`src/rtl/cpu_types_pkg.sv`:
```
// Shared CPU datapath types for the ALU issue driver: operand word, ALU
// operation code, request/flag bundles, driver FSM state and a saturating
// statistics increment helper.
package cpu_types_pkg;

    typedef logic [31:0] word_t;

    typedef enum logic [3:0] {
        ALU_SLL  = 4'd0,
        ALU_SRL  = 4'd1,
        ALU_ADD  = 4'd2,
        ALU_SUB  = 4'd3,
        ALU_AND  = 4'd4,
        ALU_OR   = 4'd5,
        ALU_XOR  = 4'd6,
        ALU_NOR  = 4'd7,
        ALU_SLT  = 4'd8,
        ALU_SLTU = 4'd9
    } aluop_t;

    typedef struct packed {
        word_t  a;
        word_t  b;
        aluop_t op;
    } alu_req_t;

    typedef struct packed {
        logic ovf;
        logic neg;
        logic zero;
    } alu_flags_t;

    typedef enum logic [1:0] {
        IDLE  = 2'd0,
        DRIVE = 2'd1,
        HOLD  = 2'd2
    } alu_drv_state_t;

    localparam logic [15:0] STAT_MAX = 16'hFFFF;

    // Saturating +1 for the optional 16-bit statistics counters.
    function automatic logic [15:0] sat_inc(input logic [15:0] v);
        return (v == STAT_MAX) ? v : v + 16'd1;
    endfunction

endpackage

```
`src/rtl/alu_req_fifo.sv`:
```
// Request FIFO for the ALU issue driver. Holds DEPTH entries of
// {alu_req_t, tag}. push_ready is derived from a registered full flag so
// there is no combinational path from push_valid or pop to push_ready; it
// is forced low while reset is asserted.
module alu_req_fifo
    import cpu_types_pkg::*;
#(
    parameter int DEPTH = 4,
    parameter int TAG_W = 4
) (
    input  logic             clk,
    input  logic             rst_n,
    input  logic             push_valid,
    output logic             push_ready,
    input  alu_req_t         push_req,
    input  logic [TAG_W-1:0] push_tag,
    input  logic             pop,
    output alu_req_t         head_req,
    output logic [TAG_W-1:0] head_tag,
    output logic             empty
);

    localparam int PTR_W = $clog2(DEPTH);
    localparam int CNT_W = PTR_W + 1;

    alu_req_t         req_mem [DEPTH];
    logic [TAG_W-1:0] tag_mem [DEPTH];
    logic [PTR_W-1:0] wr_ptr;
    logic [PTR_W-1:0] rd_ptr;
    logic [CNT_W-1:0] count;
    logic [CNT_W-1:0] count_next;
    logic             full_q;
    logic             do_push;
    logic             do_pop;

    assign push_ready = rst_n & ~full_q;
    assign empty      = (count == '0);
    assign do_push    = push_valid & push_ready;
    assign do_pop     = pop & ~empty;
    assign head_req   = req_mem[rd_ptr];
    assign head_tag   = tag_mem[rd_ptr];

    // Occupancy after this cycle's push/pop; feeds the registered full flag.
    always_comb begin
        count_next = count + CNT_W'(do_push) - CNT_W'(do_pop);
    end

    // Pointers wrap naturally mod DEPTH; count carries one extra bit for full.
    always_ff @(posedge clk or negedge rst_n) begin
        if (!rst_n) begin
            wr_ptr <= '0;
            rd_ptr <= '0;
            count  <= '0;
            full_q <= 1'b0;
        end else begin
            if (do_push) wr_ptr <= wr_ptr + PTR_W'(1);
            if (do_pop)  rd_ptr <= rd_ptr + PTR_W'(1);
            count  <= count_next;
            full_q <= (count_next == CNT_W'(DEPTH));
        end
    end

    // Payload storage; contents are don't-care until written.
    always_ff @(posedge clk) begin
        if (do_push) begin
            req_mem[wr_ptr] <= push_req;
            tag_mem[wr_ptr] <= push_tag;
        end
    end

endmodule

```
`src/rtl/alu_issue_driver.sv`:
```
// Initiator-side driver for the combinational ALU. Requests are buffered in
// alu_req_fifo, issued one per cycle into registered alu_a/alu_b/alu_op, and
// the ALU result plus {ovf,neg,zero} are captured with the request tag into a
// response register.
//
// Handshakes (both req_* and rsp_*): a transfer happens on a rising CLK edge
// where valid && ready are both high. The source holds payload stable while
// valid && !ready; ready never depends combinationally on valid.
//
// Optional build macro ALU_ISSUE_STATS_EN adds saturating counters
// stat_issued (captures) and stat_ovf (captures with alu_ovf=1).
module alu_issue_driver
    import cpu_types_pkg::*;
#(
    parameter int DEPTH = 4,
    parameter int TAG_W = 4
) (
    input  logic             CLK,
    input  logic             nRST,
    input  logic             req_valid,
    output logic             req_ready,
    input  word_t            req_a,
    input  word_t            req_b,
    input  aluop_t           req_op,
    input  logic [TAG_W-1:0] req_tag,
    output word_t            alu_a,
    output word_t            alu_b,
    output aluop_t           alu_op,
    input  word_t            alu_out,
    input  logic             alu_zero,
    input  logic             alu_neg,
    input  logic             alu_ovf,
    output logic             rsp_valid,
    input  logic             rsp_ready,
    output word_t            rsp_result,
    output logic [2:0]       rsp_flags,
    output logic [TAG_W-1:0] rsp_tag,
    output alu_drv_state_t   dbg_state
`ifdef ALU_ISSUE_STATS_EN
    ,
    output logic [15:0]      stat_issued,
    output logic [15:0]      stat_ovf
`endif
);

    alu_drv_state_t   state;
    alu_drv_state_t   state_next;
    alu_req_t         push_req;
    alu_req_t         head_req;
    logic [TAG_W-1:0] head_tag;
    logic [TAG_W-1:0] issue_tag;
    logic             fifo_empty;
    logic             fifo_pop;
    logic             capture;
    logic             rsp_free;
    alu_flags_t       cur_flags;

    assign push_req  = '{a: req_a, b: req_b, op: req_op};
    assign cur_flags = '{ovf: alu_ovf, neg: alu_neg, zero: alu_zero};
    // Response register can take a new capture if empty or being drained now.
    assign rsp_free  = ~rsp_valid | rsp_ready;
    assign dbg_state = state;

    alu_req_fifo #(
        .DEPTH (DEPTH),
        .TAG_W (TAG_W)
    ) u_fifo (
        .clk        (CLK),
        .rst_n      (nRST),
        .push_valid (req_valid),
        .push_ready (req_ready),
        .push_req   (push_req),
        .push_tag   (req_tag),
        .pop        (fifo_pop),
        .head_req   (head_req),
        .head_tag   (head_tag),
        .empty      (fifo_empty)
    );

    // FSM state register.
    always_ff @(posedge CLK or negedge nRST) begin
        if (!nRST) state <= IDLE;
        else       state <= state_next;
    end

    // Next state, FIFO pop and response capture decisions.
    always_comb begin
        state_next = state;
        fifo_pop   = 1'b0;
        capture    = 1'b0;
        case (state)
            IDLE: begin
                if (!fifo_empty) begin
                    fifo_pop   = 1'b1;
                    state_next = DRIVE;
                end
            end
            DRIVE, HOLD: begin
                if (rsp_free) begin
                    capture = 1'b1;
                    if (!fifo_empty) begin
                        fifo_pop   = 1'b1;
                        state_next = DRIVE;
                    end else begin
                        state_next = IDLE;
                    end
                end else begin
                    state_next = HOLD;
                end
            end
            default: state_next = IDLE;
        endcase
    end

    // ALU operand registers: load on pop, otherwise hold the last issued op.
    always_ff @(posedge CLK or negedge nRST) begin
        if (!nRST) begin
            alu_a     <= '0;
            alu_b     <= '0;
            alu_op    <= aluop_t'(0);
            issue_tag <= '0;
        end else if (fifo_pop) begin
            alu_a     <= head_req.a;
            alu_b     <= head_req.b;
            alu_op    <= head_req.op;
            issue_tag <= head_tag;
        end
    end

    // Response register: capture sets valid, accept without capture clears it.
    always_ff @(posedge CLK or negedge nRST) begin
        if (!nRST) begin
            rsp_valid  <= 1'b0;
            rsp_result <= '0;
            rsp_flags  <= '0;
            rsp_tag    <= '0;
        end else if (capture) begin
            rsp_valid  <= 1'b1;
            rsp_result <= alu_out;
            rsp_flags  <= cur_flags;
            rsp_tag    <= issue_tag;
        end else if (rsp_ready) begin
            rsp_valid  <= 1'b0;
        end
    end

`ifdef ALU_ISSUE_STATS_EN
    // Saturating issue / overflow counters, stepped once per capture.
    always_ff @(posedge CLK or negedge nRST) begin
        if (!nRST) begin
            stat_issued <= '0;
            stat_ovf    <= '0;
        end else if (capture) begin
            stat_issued <= sat_inc(stat_issued);
            if (alu_ovf) stat_ovf <= sat_inc(stat_ovf);
        end
    end
`endif

endmodule

```
`config.mk`:
```
export PLATFORM = ihp-sg13g2
export DESIGN_NAME = alu_issue_driver
export DESIGN_NICKNAME = d
export VERILOG_FILES = /design/src/rtl/cpu_types_pkg.sv /design/src/rtl/alu_req_fifo.sv /design/src/rtl/alu_issue_driver.sv
export SDC_FILE = /design/constraint.sdc
export NUM_CORES = 1
export LEC_CHECK = 0
export ABC_AREA = 1
export BUFFER_PORTS_ARGS = -buffer_cell sg13g2_buf_1
export CORE_UTILIZATION = 62
export DETAILED_ROUTE_END_ITERATION = 12
export GPL_TIMING_DRIVEN = 0
export MAX_ROUTING_LAYER = Metal4
export PLACE_DENSITY_LB_ADDON = 0.1
export SYNTH_ARGS = -nofsm -noshare
export SYNTH_HDL_FRONTEND = slang
export SYNTH_SLANG_ARGS = --single-unit
```
`constraint.sdc`:
```
create_clock -name CLK -period 2.25 [get_ports CLK]
set_input_delay 0.3375 -clock CLK [delete_from_list [all_inputs] [get_ports CLK]]
set_output_delay 0.3375 -clock CLK [all_outputs]
set_load 0.02 [all_outputs]
```
==> results of run 1 <==
power by group through the flow:
| stage | clock [mW] | combinational, mW | sequential [mW] |
|---|---|---|---|
| floorplan | 0 | 5.39 | 16.2 |
| detailed placement | 0 | 8.67 | 15.9 |
| global route | 6.30 | 9.68 | 16.1 |
| global placement | 0 | 7.98 | 15.8 |
| CTS | 6.05 | 8.78 | 15.9 |
| finish | 6.05 | 8.82 | 15.9 |
worst paths after layout:
kind,slack [ns],start,endpoint
setup / recovery,0.14,nRST,u_fifo.req_mem[3][32]
hold / removal,0.19,alu_out[15],rsp_result[15]
setup reg to reg,0.35,u_fifo.rd_ptr[1],alu_a[31]
hold reg to reg,0.29,u_fifo.req_mem[2][11],u_fifo.req_mem[2][11]
max in group asynchronous,0.90,nRST,rsp_tag[0]
min in group asynchronous,0.27,nRST,u_fifo.full_q
layer usage:
metal / up-vias / global-route usage
Metal1: 7427 / -
Metal2: 6892 / 0.323
Metal3: 358 / 0.205
Metal4: 0 / 0.000660
Metal5: - / -
flip-flops by register name, summed over array words and instances, names as in the netlist:
| register | flops |
|---|---|
| rsp_flags | 3 |
| u_fifo.wr_ptr | 2 |
| u_fifo.rd_ptr | 2 |
| u_fifo.full_q | 1 |
| dbg_state | 2 |
| rsp_valid | 1 |
| alu_b | 32 |
| rsp_tag | 4 |
| issue_tag | 4 |
| u_fifo.req_mem | 272 |
| alu_op | 4 |
| u_fifo.tag_mem | 16 |
| rsp_result | 32 |
| u_fifo.count | 3 |
| alu_a | 32 |
cell families (layout without fill, tap and decap cells):
kind of cell	Yosys count	after routing	synth area share
AOI/OAI and AO/OA	586	586	0.169
xor gates and xnor gates	6	6	0.00260
buffers and inverters	283	716	0.0814
DFF	410	410	0.600
muxes	103	103	0.0558
other	1	288	0.000217
and+or+nand+nor	406	406	0.0910
timing repair:
item / 4_1_cts / 5_1_grt
resized for setup: 17 / 2
setup endpoints to repair: 255 / 192
hold buffers: 0 / 0
cell type report:
type	instances	area share
plain buffers	126	0.0455
multi-input cells	1101	0.259
flip-flops and latches	410	0.489
tie cells	288	0.0509
clock buffers	66	0.0681
repair buffers	367	0.0660
inverters	157	0.0209
cells in the final DEF, fill, tap and decap left out, drive strengths merged:
cell type and instances:
tiehi 288, nor3 3, nor2 149, mux2 103, xor2 1, dfrbpq 410, inv 157, nor2b 7
buf 559, a21oi 146, nand2 243, and2 2, xnor2 5, nand3 2, o21ai 440
metrics by stage:
stage               worst slack, ns  total power, mW  instance area [sq um]  instances  TNS [ns]
finish                        0.140             30.7                  41100       2515         0
global route                 0.0197             32.1                  41100       2515         0
CTS                         0.00979             30.7                  41100       2515         0
detailed placement            -1.28             24.6                  38200       2450   -198.36
global placement              -1.94             23.8                  37200       2303   -706.19
floorplan                      1.03             21.6                  35600       2082         0
==> results.json, run 1 <==
{
  "cellLeakagePower_nw": 1080,
  "coreArea_sq_mm": 0.0535,
  "synth_seq_cells": 410,
  "pwr-share-clk": 0.197,
  "routed_via_density": 5.84,
  "metal2_length_microns": 37600,
  "path_common_cell": "buf_2",
  "crit_fanout": 8,
  "vdd_ir_drop_max_v": 0.0252,
  "multi_input_area_sq_mm": 0.0107,
  "worstPathCellList": "buf_2 > buf_1 > buf_4 > nor2b_2 > nand2_2 > nor2b_2 > nand2_1 > buf_4 > buf_2 > buf_16 > buf_2 > buf_8 > buf_1 > o21ai_1",
  "h-tree-depth": 3,
  "floorplan.initialDensity": 0.626,
  "slowest_stage": "buf_2",
  "pin_count": 222,
  "regArea_sq_mm": 0.0201,
  "crit_cells": 14,
  "first_iter_violations": 814,
  "route.metal4.wl_microns": 2270,
  "die-area_sq_mm": 0.0715,
  "rsz0062_at_grt": "false",
  "ys_seq_area_frac": 0.600,
  "finalCritPeriodShare": 0.938,
  "grt_usage": 0.179,
  "ys_top_cells_by_count": "o21ai_1, dfrbpq_1, nand2_1",
  "syn-cell-area_sq_mm": 0.0335,
  "drive_gt1_frac": 0.105,
  "grt_pass1_wl_microns": 110000,
  "grt_max_degree": 9,
  "r2r_cells": 10,
  "worst_pin_slew_ns": 0.308,
  "power_switching_mw": 8.43,
  "synth_area_per_cell_sq_um": 18.6,
  "gp_congestion": 0.697,
  "cts.sinks": 410,
  "taps": 0,
  "setup_violations": 0,
  "dpl.hpwl_microns": 55100,
  "drt_pass1_iterations": 5,
  "cts_tree": "built",
  "portBuffers": 221,
  "relSlewSlack": 0.877,
  "synth_most_common_cell": "o21ai_1",
  "ys_top_cells_by_area": "dfrbpq_1, o21ai_1, mux2_1",
  "numCtsBuffers": 61,
  "wl_per_cell_microns": 28.8,
  "drc": 0,
  "synth_warnings": 1,
  "p_sw_frac": 0.274,
  "period_minus_slack_ns": 2.11,
  "n_antenna_cell": 0,
  "maxCapViolCount": 0,
  "drtAntennaViolNets": 0,
  "highest_layer": "Metal4",
  "yosysTopAreaCell": "dfrbpq_1",
  "fillCellCount": 2210,
  "clock_skew_ns": 0.00777,
  "hold_viol": 0,
  "wl_metal3_microns": 32500,
  "worstSetupPathType": "in2reg",
  "crit_family": "buffers and inverters",
  "syn_inst": 1795,
  "antenna_found_initial": 0,
  "cp_num_buf_inv": 9,
  "rows": 61,
  "synth_top_area_share": 0.600,
  "dieHeight_microns": 267,
  "vias": 14700,
  "layout.nets": 2623,
  "fmax_mhz": 474,
  "status": "finished clean",
  "final_util": 0.768,
  "syn2layout_area_growth_pct": 22.7,
  "clock_latency_ns": 0.33,
  "globalRouteOverflowTotal": 0,
  "hold_depth": 2,
  "cts-root-buf": "buf_8",
  "crit_path_end_kind": "flip-flop",
  "ys.flop_type": "dfrbpq_1",
  "hp-class": "in2reg",
  "powerDensity_mw_per_mm2": 749,
  "cts_setup_buffers": 0,
  "hold_slack_ns": 0.190,
  "arrival_ns": 2.29,
  "grt_pass1_vias": 15000,
  "start_kind": "input pin",
  "p_int_mw": 22.3,
  "routed_wl_microns": 72300,
  "p_comb_frac": 0.287,
  "cp_slowest_stage_delay_ns": 0.20,
  "synth_cell_types": 25,
  "maxSlewViolCount": 0,
  "cts.clk_slew.worst_paths_ns": 0.03,
  "drv_fanout": 0,
  "die_w_microns": 267,
  "cts_buffer_depth": 3,
  "required_ns": 2.43,
  "seqPwrFrac": 0.517
}
(Power assumes the default switching activity.)
==> run 2, diff against run 1 <==
--- a/config.mk
+++ b/config.mk
@@ -7,10 +7,10 @@
 export LEC_CHECK = 0
 export ABC_AREA = 1
 export BUFFER_PORTS_ARGS = -buffer_cell sg13g2_buf_1
+export CORE_MARGIN = 30
 export CORE_UTILIZATION = 62
 export DETAILED_ROUTE_END_ITERATION = 12
 export GPL_TIMING_DRIVEN = 0
-export MAX_ROUTING_LAYER = Metal4
 export PLACE_DENSITY_LB_ADDON = 0.1
 export SYNTH_ARGS = -nofsm -noshare
 export SYNTH_HDL_FRONTEND = slang
==> constraint.sdc (replaced) <==
create_clock -name CLK -period 2.25 [get_ports CLK]
set_input_delay 0.3375 -clock CLK [delete_from_list [all_inputs] [get_ports CLK]]
set_output_delay 0.3375 -clock CLK [all_outputs]
set_load 0.005 [all_outputs]
==> results.json, run 2 (synthesis results as in run 1) <==
{
  "fin_ws_ns": 0.115,
  "largest_reg_flops": 272,
  "dp.cells": 2451,
  "pwr-share-clk": 0.200,
  "hold_path_end": "rsp_result[14]",
  "coreArea_sq_mm": 0.0535,
  "clock_skew_ns": 0.0106,
  "power_switching_mw": 7.98,
  "drt_pass1_iterations": 5,
  "power.total_mw": 30.3,
  "gp_congestion": 0.568,
  "largest_register": "u_fifo.req_mem",
  "routed_via_density": 5.81,
  "arrival_ns": 2.33,
  "wl_per_cell_microns": 29.9,
  "cp_num_buf_inv": 10,
  "cellLeakagePower_nw": 1070,
  "powerDensity_mw_per_mm2": 737,
  "r2r_cells": 10,
  "cts_buffer_depth": 3,
  "route.metal4.wl_microns": 2680,
  "drtAntennaViolNets": 0,
  "path_common_cell": "buf_4",
  "setup_violations": 0,
  "crit_family": "buffers and inverters",
  "drv_fanout": 0,
  "routed_wl_microns": 75300,
  "fmax_mhz": 468,
  "die_w_microns": 292,
  "p_int_mw": 22.3,
  "dpl.hpwl_microns": 57800,
  "vdd_ir_drop_max_v": 0.0205,
  "finalNonFillerCells": 2517,
  "cts_tree": "built",
  "vias": 14600,
  "dpl_cell_area_sq_mm": 0.0382,
  "required_ns": 2.45,
  "hold_depth": 2,
  "maxSlewViolCount": 0,
  "wl_metal3_microns": 34000,
  "globalRouteOverflowTotal": 0,
  "p_comb_frac": 0.276,
  "cts.clk_slew.worst_paths_ns": 0.03,
  "cts_hold_buf": 0,
  "crit_fanout": 8,
  "min_from": "alu_out[14]",
  "start_kind": "input pin",
  "syn2layout_area_growth_pct": 22.9,
  "drive_gt1_frac": 0.108,
  "cp_slowest_stage_delay_ns": 0.18,
  "relSlewSlack": 0.844,
  "worst_pin_slew_ns": 0.390,
  "pre_cts_ws_ns": -1.56,
  "slowest_stage": "nor2b_2",
  "grt_pass1_vias": 15300,
  "grt_usage": 0.113,
  "final_common_cell": "o21ai_1",
  "clock_latency_ns": 0.34,
  "floorplan.initialDensity": 0.626,
  "rows": 61,
  "hold_viol": 0,
  "seqPwrFrac": 0.524,
  "antenna_found_initial": 0,
  "finalCritPeriodShare": 0.949,
  "fillCellCount": 2231,
  "drc": 0,
  "dieHeight_microns": 292,
  "portBuffers": 221,
  "grt_max_degree": 9,
  "numCtsBuffers": 61,
  "status": "finished clean",
  "rsz0062_at_grt": "false",
  "first_iter_violations": 728,
  "final_cell_mix": "o21ai_1, dfrbpq_1, buf_1",
  "period_minus_slack_ns": 2.14,
  "worstPathCellList": "buf_2 > buf_4 > buf_2 > buf_4 > nor2b_2 > nand2_2 > nor2b_2 > nand2_1 > buf_4 > buf_2 > buf_16 > buf_4 > buf_8 > buf_1 > o21ai_1",
  "cts-root-buf": "buf_8",
  "crit_path_end_kind": "flip-flop",
  "cts.sinks": 410,
  "metal2_length_microns": 38400,
  "final_cell_area_sq_mm": 0.0411,
  "multi_input_area_sq_mm": 0.0107,
  "regToRegEndpoint": "alu_a[7]",
  "layout.nets": 2625,
  "rr_startpoint": "u_fifo.rd_ptr[1]",
  "worstSetupPathType": "in2reg",
  "die-area_sq_mm": 0.0855,
  "taps": 0,
  "final_util": 0.769,
  "p_sw_frac": 0.263,
  "maxCapViolCount": 0,
  "h-tree-depth": 3,
  "n_antenna_cell": 0,
  "rrSetupSlack_ns": 0.36,
  "grt_pass1_wl_microns": 112000,
  "pin_count": 222,
  "hp-class": "in2reg",
  "regArea_sq_mm": 0.0201
}
## run 2: worst max path at each step
stage                     start               endpoint  slack, ns  cells after the start
final                      nRST  u_fifo.req_mem[3][40]       0.11                     15
after global routing       nRST  u_fifo.req_mem[3][44]      0.009                     15
after detailed placement   nRST  u_fifo.req_mem[1][52]      -1.56                     16
after CTS                  nRST  u_fifo.req_mem[3][22]       0.02                     15
after floorplan            nRST  u_fifo.req_mem[1][10]       1.09                      8
after global placement     nRST  u_fifo.req_mem[1][31]      -2.01                      9
## run 2: metal layers
layer	vias up	GRT usage	part of all wire
Metal2	6832	0.271	0.51
Metal5	-	0.000844	0.0024
Metal4	15	0.00335	0.036
Metal1	7438	-	-
Metal3	340	0.185	0.45
## run 2: power by group through the flow
stage | Clock [mW] | Combinational, mW | Sequential (mW)
2_1_floorplan | 0 | 5.39 | 15.7
4_1_cts | 6.07 | 8.36 | 15.9
5_1_grt | 6.31 | 9.27 | 16.1
3_3_place_gp | 0 | 7.54 | 15.8
6_report | 6.06 | 8.36 | 15.9
3_5_place_dp | 0 | 8.23 | 15.9
## run 2: metrics by stage
step           hold slack, ns  setup TNS [ns]
3_3_place_gp            0.277         -730.00
2_1_floorplan           0.268               0
5_1_grt                 0.145               0
6_report                0.190               0
4_1_cts                 0.154               0
3_5_place_dp            0.281         -281.75
## run 2: worst reg2reg max path: cells and delay by family (launching register included)
family	cells	stage delay [ns]
AOI/OAI and AO/OA	2	0.32
buffers and inverters	7	1.13
DFF	1	0.17
muxes	1	0.14
## run 2: cell type report
type	count	area share
sequential	410	0.488
timing repair buffer	369	0.0673
tie	288	0.0508
multi-input combinational	1101	0.259
inverter	157	0.0208
clock buffer	66	0.0680
buffer	126	0.0454
## run 2: timing repair
| action | CTS | global route |
|---|---|---|
| gates resized for setup | 22 | 10 |
| setup buffers | 0 | 1 |
| pin swaps | 0 | 1 |
| endpoints found under the setup margin | 282 | 185 |
| hold endpoints to repair | 0 | 0 |
==> run 3, diff against run 2 <==
--- a/config.mk
+++ b/config.mk
@@ -8,9 +8,10 @@
 export ABC_AREA = 1
 export BUFFER_PORTS_ARGS = -buffer_cell sg13g2_buf_1
 export CORE_MARGIN = 30
-export CORE_UTILIZATION = 62
+export CORE_UTILIZATION = 52
 export DETAILED_ROUTE_END_ITERATION = 12
 export GPL_TIMING_DRIVEN = 0
+export MAX_ROUTING_LAYER = Metal4
 export PLACE_DENSITY_LB_ADDON = 0.1
 export SYNTH_ARGS = -nofsm -noshare
 export SYNTH_HDL_FRONTEND = slang
==> constraint.sdc (replaced) <==
create_clock -name CLK -period 1.89 [get_ports CLK]
set_input_delay 0.2835 -clock CLK [delete_from_list [all_inputs] [get_ports CLK]]
set_output_delay 0.2835 -clock CLK [all_outputs]
set_load 0.05 [all_outputs]
==> results.json, run 3 (synthesis results as in run 1) <==
{
  "grt_pass1_vias": 15000,
  "floorplan.initialDensity": 0.521,
  "use_metal2": 0.224,
  "vias": 14100,
  "r2r_cells": 10,
  "die-area_sq_mm": 0.0984,
  "grt_max_degree": 9,
  "pre_cts_ws_ns": -1.72,
  "rr_startpoint": "u_fifo.rd_ptr[1]",
  "fin_ws_ns": 0.108,
  "cts.sinks": 410,
  "status": "finished clean",
  "pin_count": 222,
  "taps": 0,
  "powerDensity_mw_per_mm2": 919,
  "arrival_ns": 1.99,
  "worst_pin_slew_ns": 0.299,
  "cts.clk_slew.worst_paths_ns": 0.03,
  "grt_use_metal3": 0.170,
  "maxCapViolCount": 0,
  "cts_tree": "built",
  "portBuffers": 221,
  "layout.nets": 2620,
  "hold_slack_ns": 0.127,
  "cts_setup_buffers": 0,
  "first_iter_violations": 650,
  "wl_per_cell_microns": 29.9,
  "p_sw_frac": 0.296,
  "min_from": "alu_out[16]",
  "hp-class": "in2reg",
  "finalCritPeriodShare": 0.943,
  "h-tree-depth": 3,
  "worstSetupPathType": "in2reg",
  "grt_use_metal4": 0.00112,
  "top_usage_layer": "Metal2",
  "n_antenna_cell": 0,
  "pwr-share-clk": 0.192,
  "start_kind": "input pin",
  "grt_pass1_wl_microns": 111000,
  "clock_latency_ns": 0.35,
  "final_cell_mix": "o21ai_1, dfrbpq_1, buf_1",
  "crit_fanout": 8,
  "final_util": 0.640,
  "drtAntennaViolNets": 0,
  "required_ns": 2.10,
  "crit_path_end_kind": "flip-flop",
  "numCtsBuffers": 61,
  "seqPwrFrac": 0.499,
  "fmax_mhz": 561,
  "grt_usage": 0.135,
  "final_common_cell": "o21ai_1",
  "cts_buffer_depth": 3,
  "clock_skew_ns": 0.00889,
  "syn2layout_area_growth_pct": 22.7,
  "hold_viol": 0,
  "antenna_found_initial": 0,
  "vdd_ir_drop_max_v": 0.0140,
  "rsz0062_at_grt": "false",
  "rows": 67,
  "rrSetupSlack_ns": 0.16,
  "startpoint": "nRST",
  "p_int_mw": 26.6,
  "regToRegEndpoint": "alu_a[28]",
  "period_minus_slack_ns": 1.78,
  "p_comb_frac": 0.309,
  "drv_fanout": 0,
  "coreArea_sq_mm": 0.0642,
  "cellLeakagePower_nw": 1720,
  "cts-root-buf": "buf_8",
  "die_w_microns": 314,
  "globalRouteOverflowTotal": 0,
  "setup_violations": 0,
  "dieHeight_microns": 314,
  "tns_ns": 0,
  "relSlewSlack": 0.881,
  "power_switching_mw": 11.2,
  "cp-endpoint": "u_fifo.req_mem[3][7]",
  "drc": 0,
  "routed_via_density": 5.61,
  "cts_hold_buf": 0,
  "gp_congestion": 0.690,
  "maxSlewViolCount": 0,
  "drt_pass1_iterations": 5,
  "routed_wl_microns": 75000,
  "largest_reg_flops": 272,
  "dpl.hpwl_microns": 58300,
  "drive_gt1_frac": 0.107,
  "largest_register": "u_fifo.req_mem"
}
## run 3: changes by cell type in the layout (fill, tap and decap cells not counted), sizes merged
| cell | change |
|---|---|
| buf | -5 |
## run 3: critical path: stages
cell     delay [ns]
buf_4          0.15
buf_8          0.13
nor2b_2        0.15
nand2_2        0.10
nor2b_2        0.09
nand2_1        0.07
buf_4          0.09
buf_2          0.17
buf_16         0.12
buf_2          0.17
buf_8          0.12
buf_1          0.19
o21ai_1        0.14
## run 3: metrics by stage
| step | cells | power, mW | area, sq um |
|---|---|---|---|
| final | 2512 | 37.7 | 41100 |
| after CTS | 2512 | 37.9 | 41100 |
| after global placement | 2303 | 29.8 | 37200 |
| after detailed placement | 2448 | 30.6 | 38200 |
| after global routing | 2512 | 39.5 | 41100 |
| after floorplan | 2082 | 26.9 | 35600 |
## run 3: how the worst min path moves through the flow
stage                                       end  slack [ns]  depth (start not counted)
after global placement               rsp_tag[3]        0.28                          2
after floorplan           u_fifo.req_mem[2][10]        0.27                          2
after global routing             rsp_result[14]        0.08                          2
after detailed placement  u_fifo.req_mem[2][55]        0.28                          2
final                            rsp_result[16]        0.13                          2
after CTS                        rsp_result[16]        0.09                          2
## run 3: routing by layer
| layer | part of all wire | wire [microns] | up-vias |
|---|---|---|---|
| Metal3 | 0.48 | 35900 | 227 |
| Metal5 | 0 | 0 | - |
| Metal1 | - | - | 7411 |
| Metal4 | 0.021 | 1590 | 0 |
| Metal2 | 0.50 | 37500 | 6466 |
## run 3: final cells by class
cell class	instances	area, sq um
Timing Repair Buffer	364	2710
Clock buffer	66	2800
Sequential cell	410	20100
Multi-Input combinational cell	1101	10700
Tie cell	288	2090
Fill cell	3178	23100
Buffer	126	1870
Inverter	157	856
## run 3: timing repair
action,4_1_cts,5_1_grt
endpoints found under the setup margin,300,27
resized for setup,22,3
endpoints found under the hold margin,0,0
pin swaps,0,0
gates cloned,0,0
## run 3: power groups by stage
stage / combinational [mW] / clock, mW / sequential, mW
after global routing: 12.8 / 7.56 / 19.1
after detailed placement: 11.7 / 0 / 18.9
final: 11.7 / 7.23 / 18.8
after CTS: 11.8 / 7.27 / 18.8
after global placement: 11.0 / 0 / 18.8
after floorplan: 6.42 / 0 / 20.5
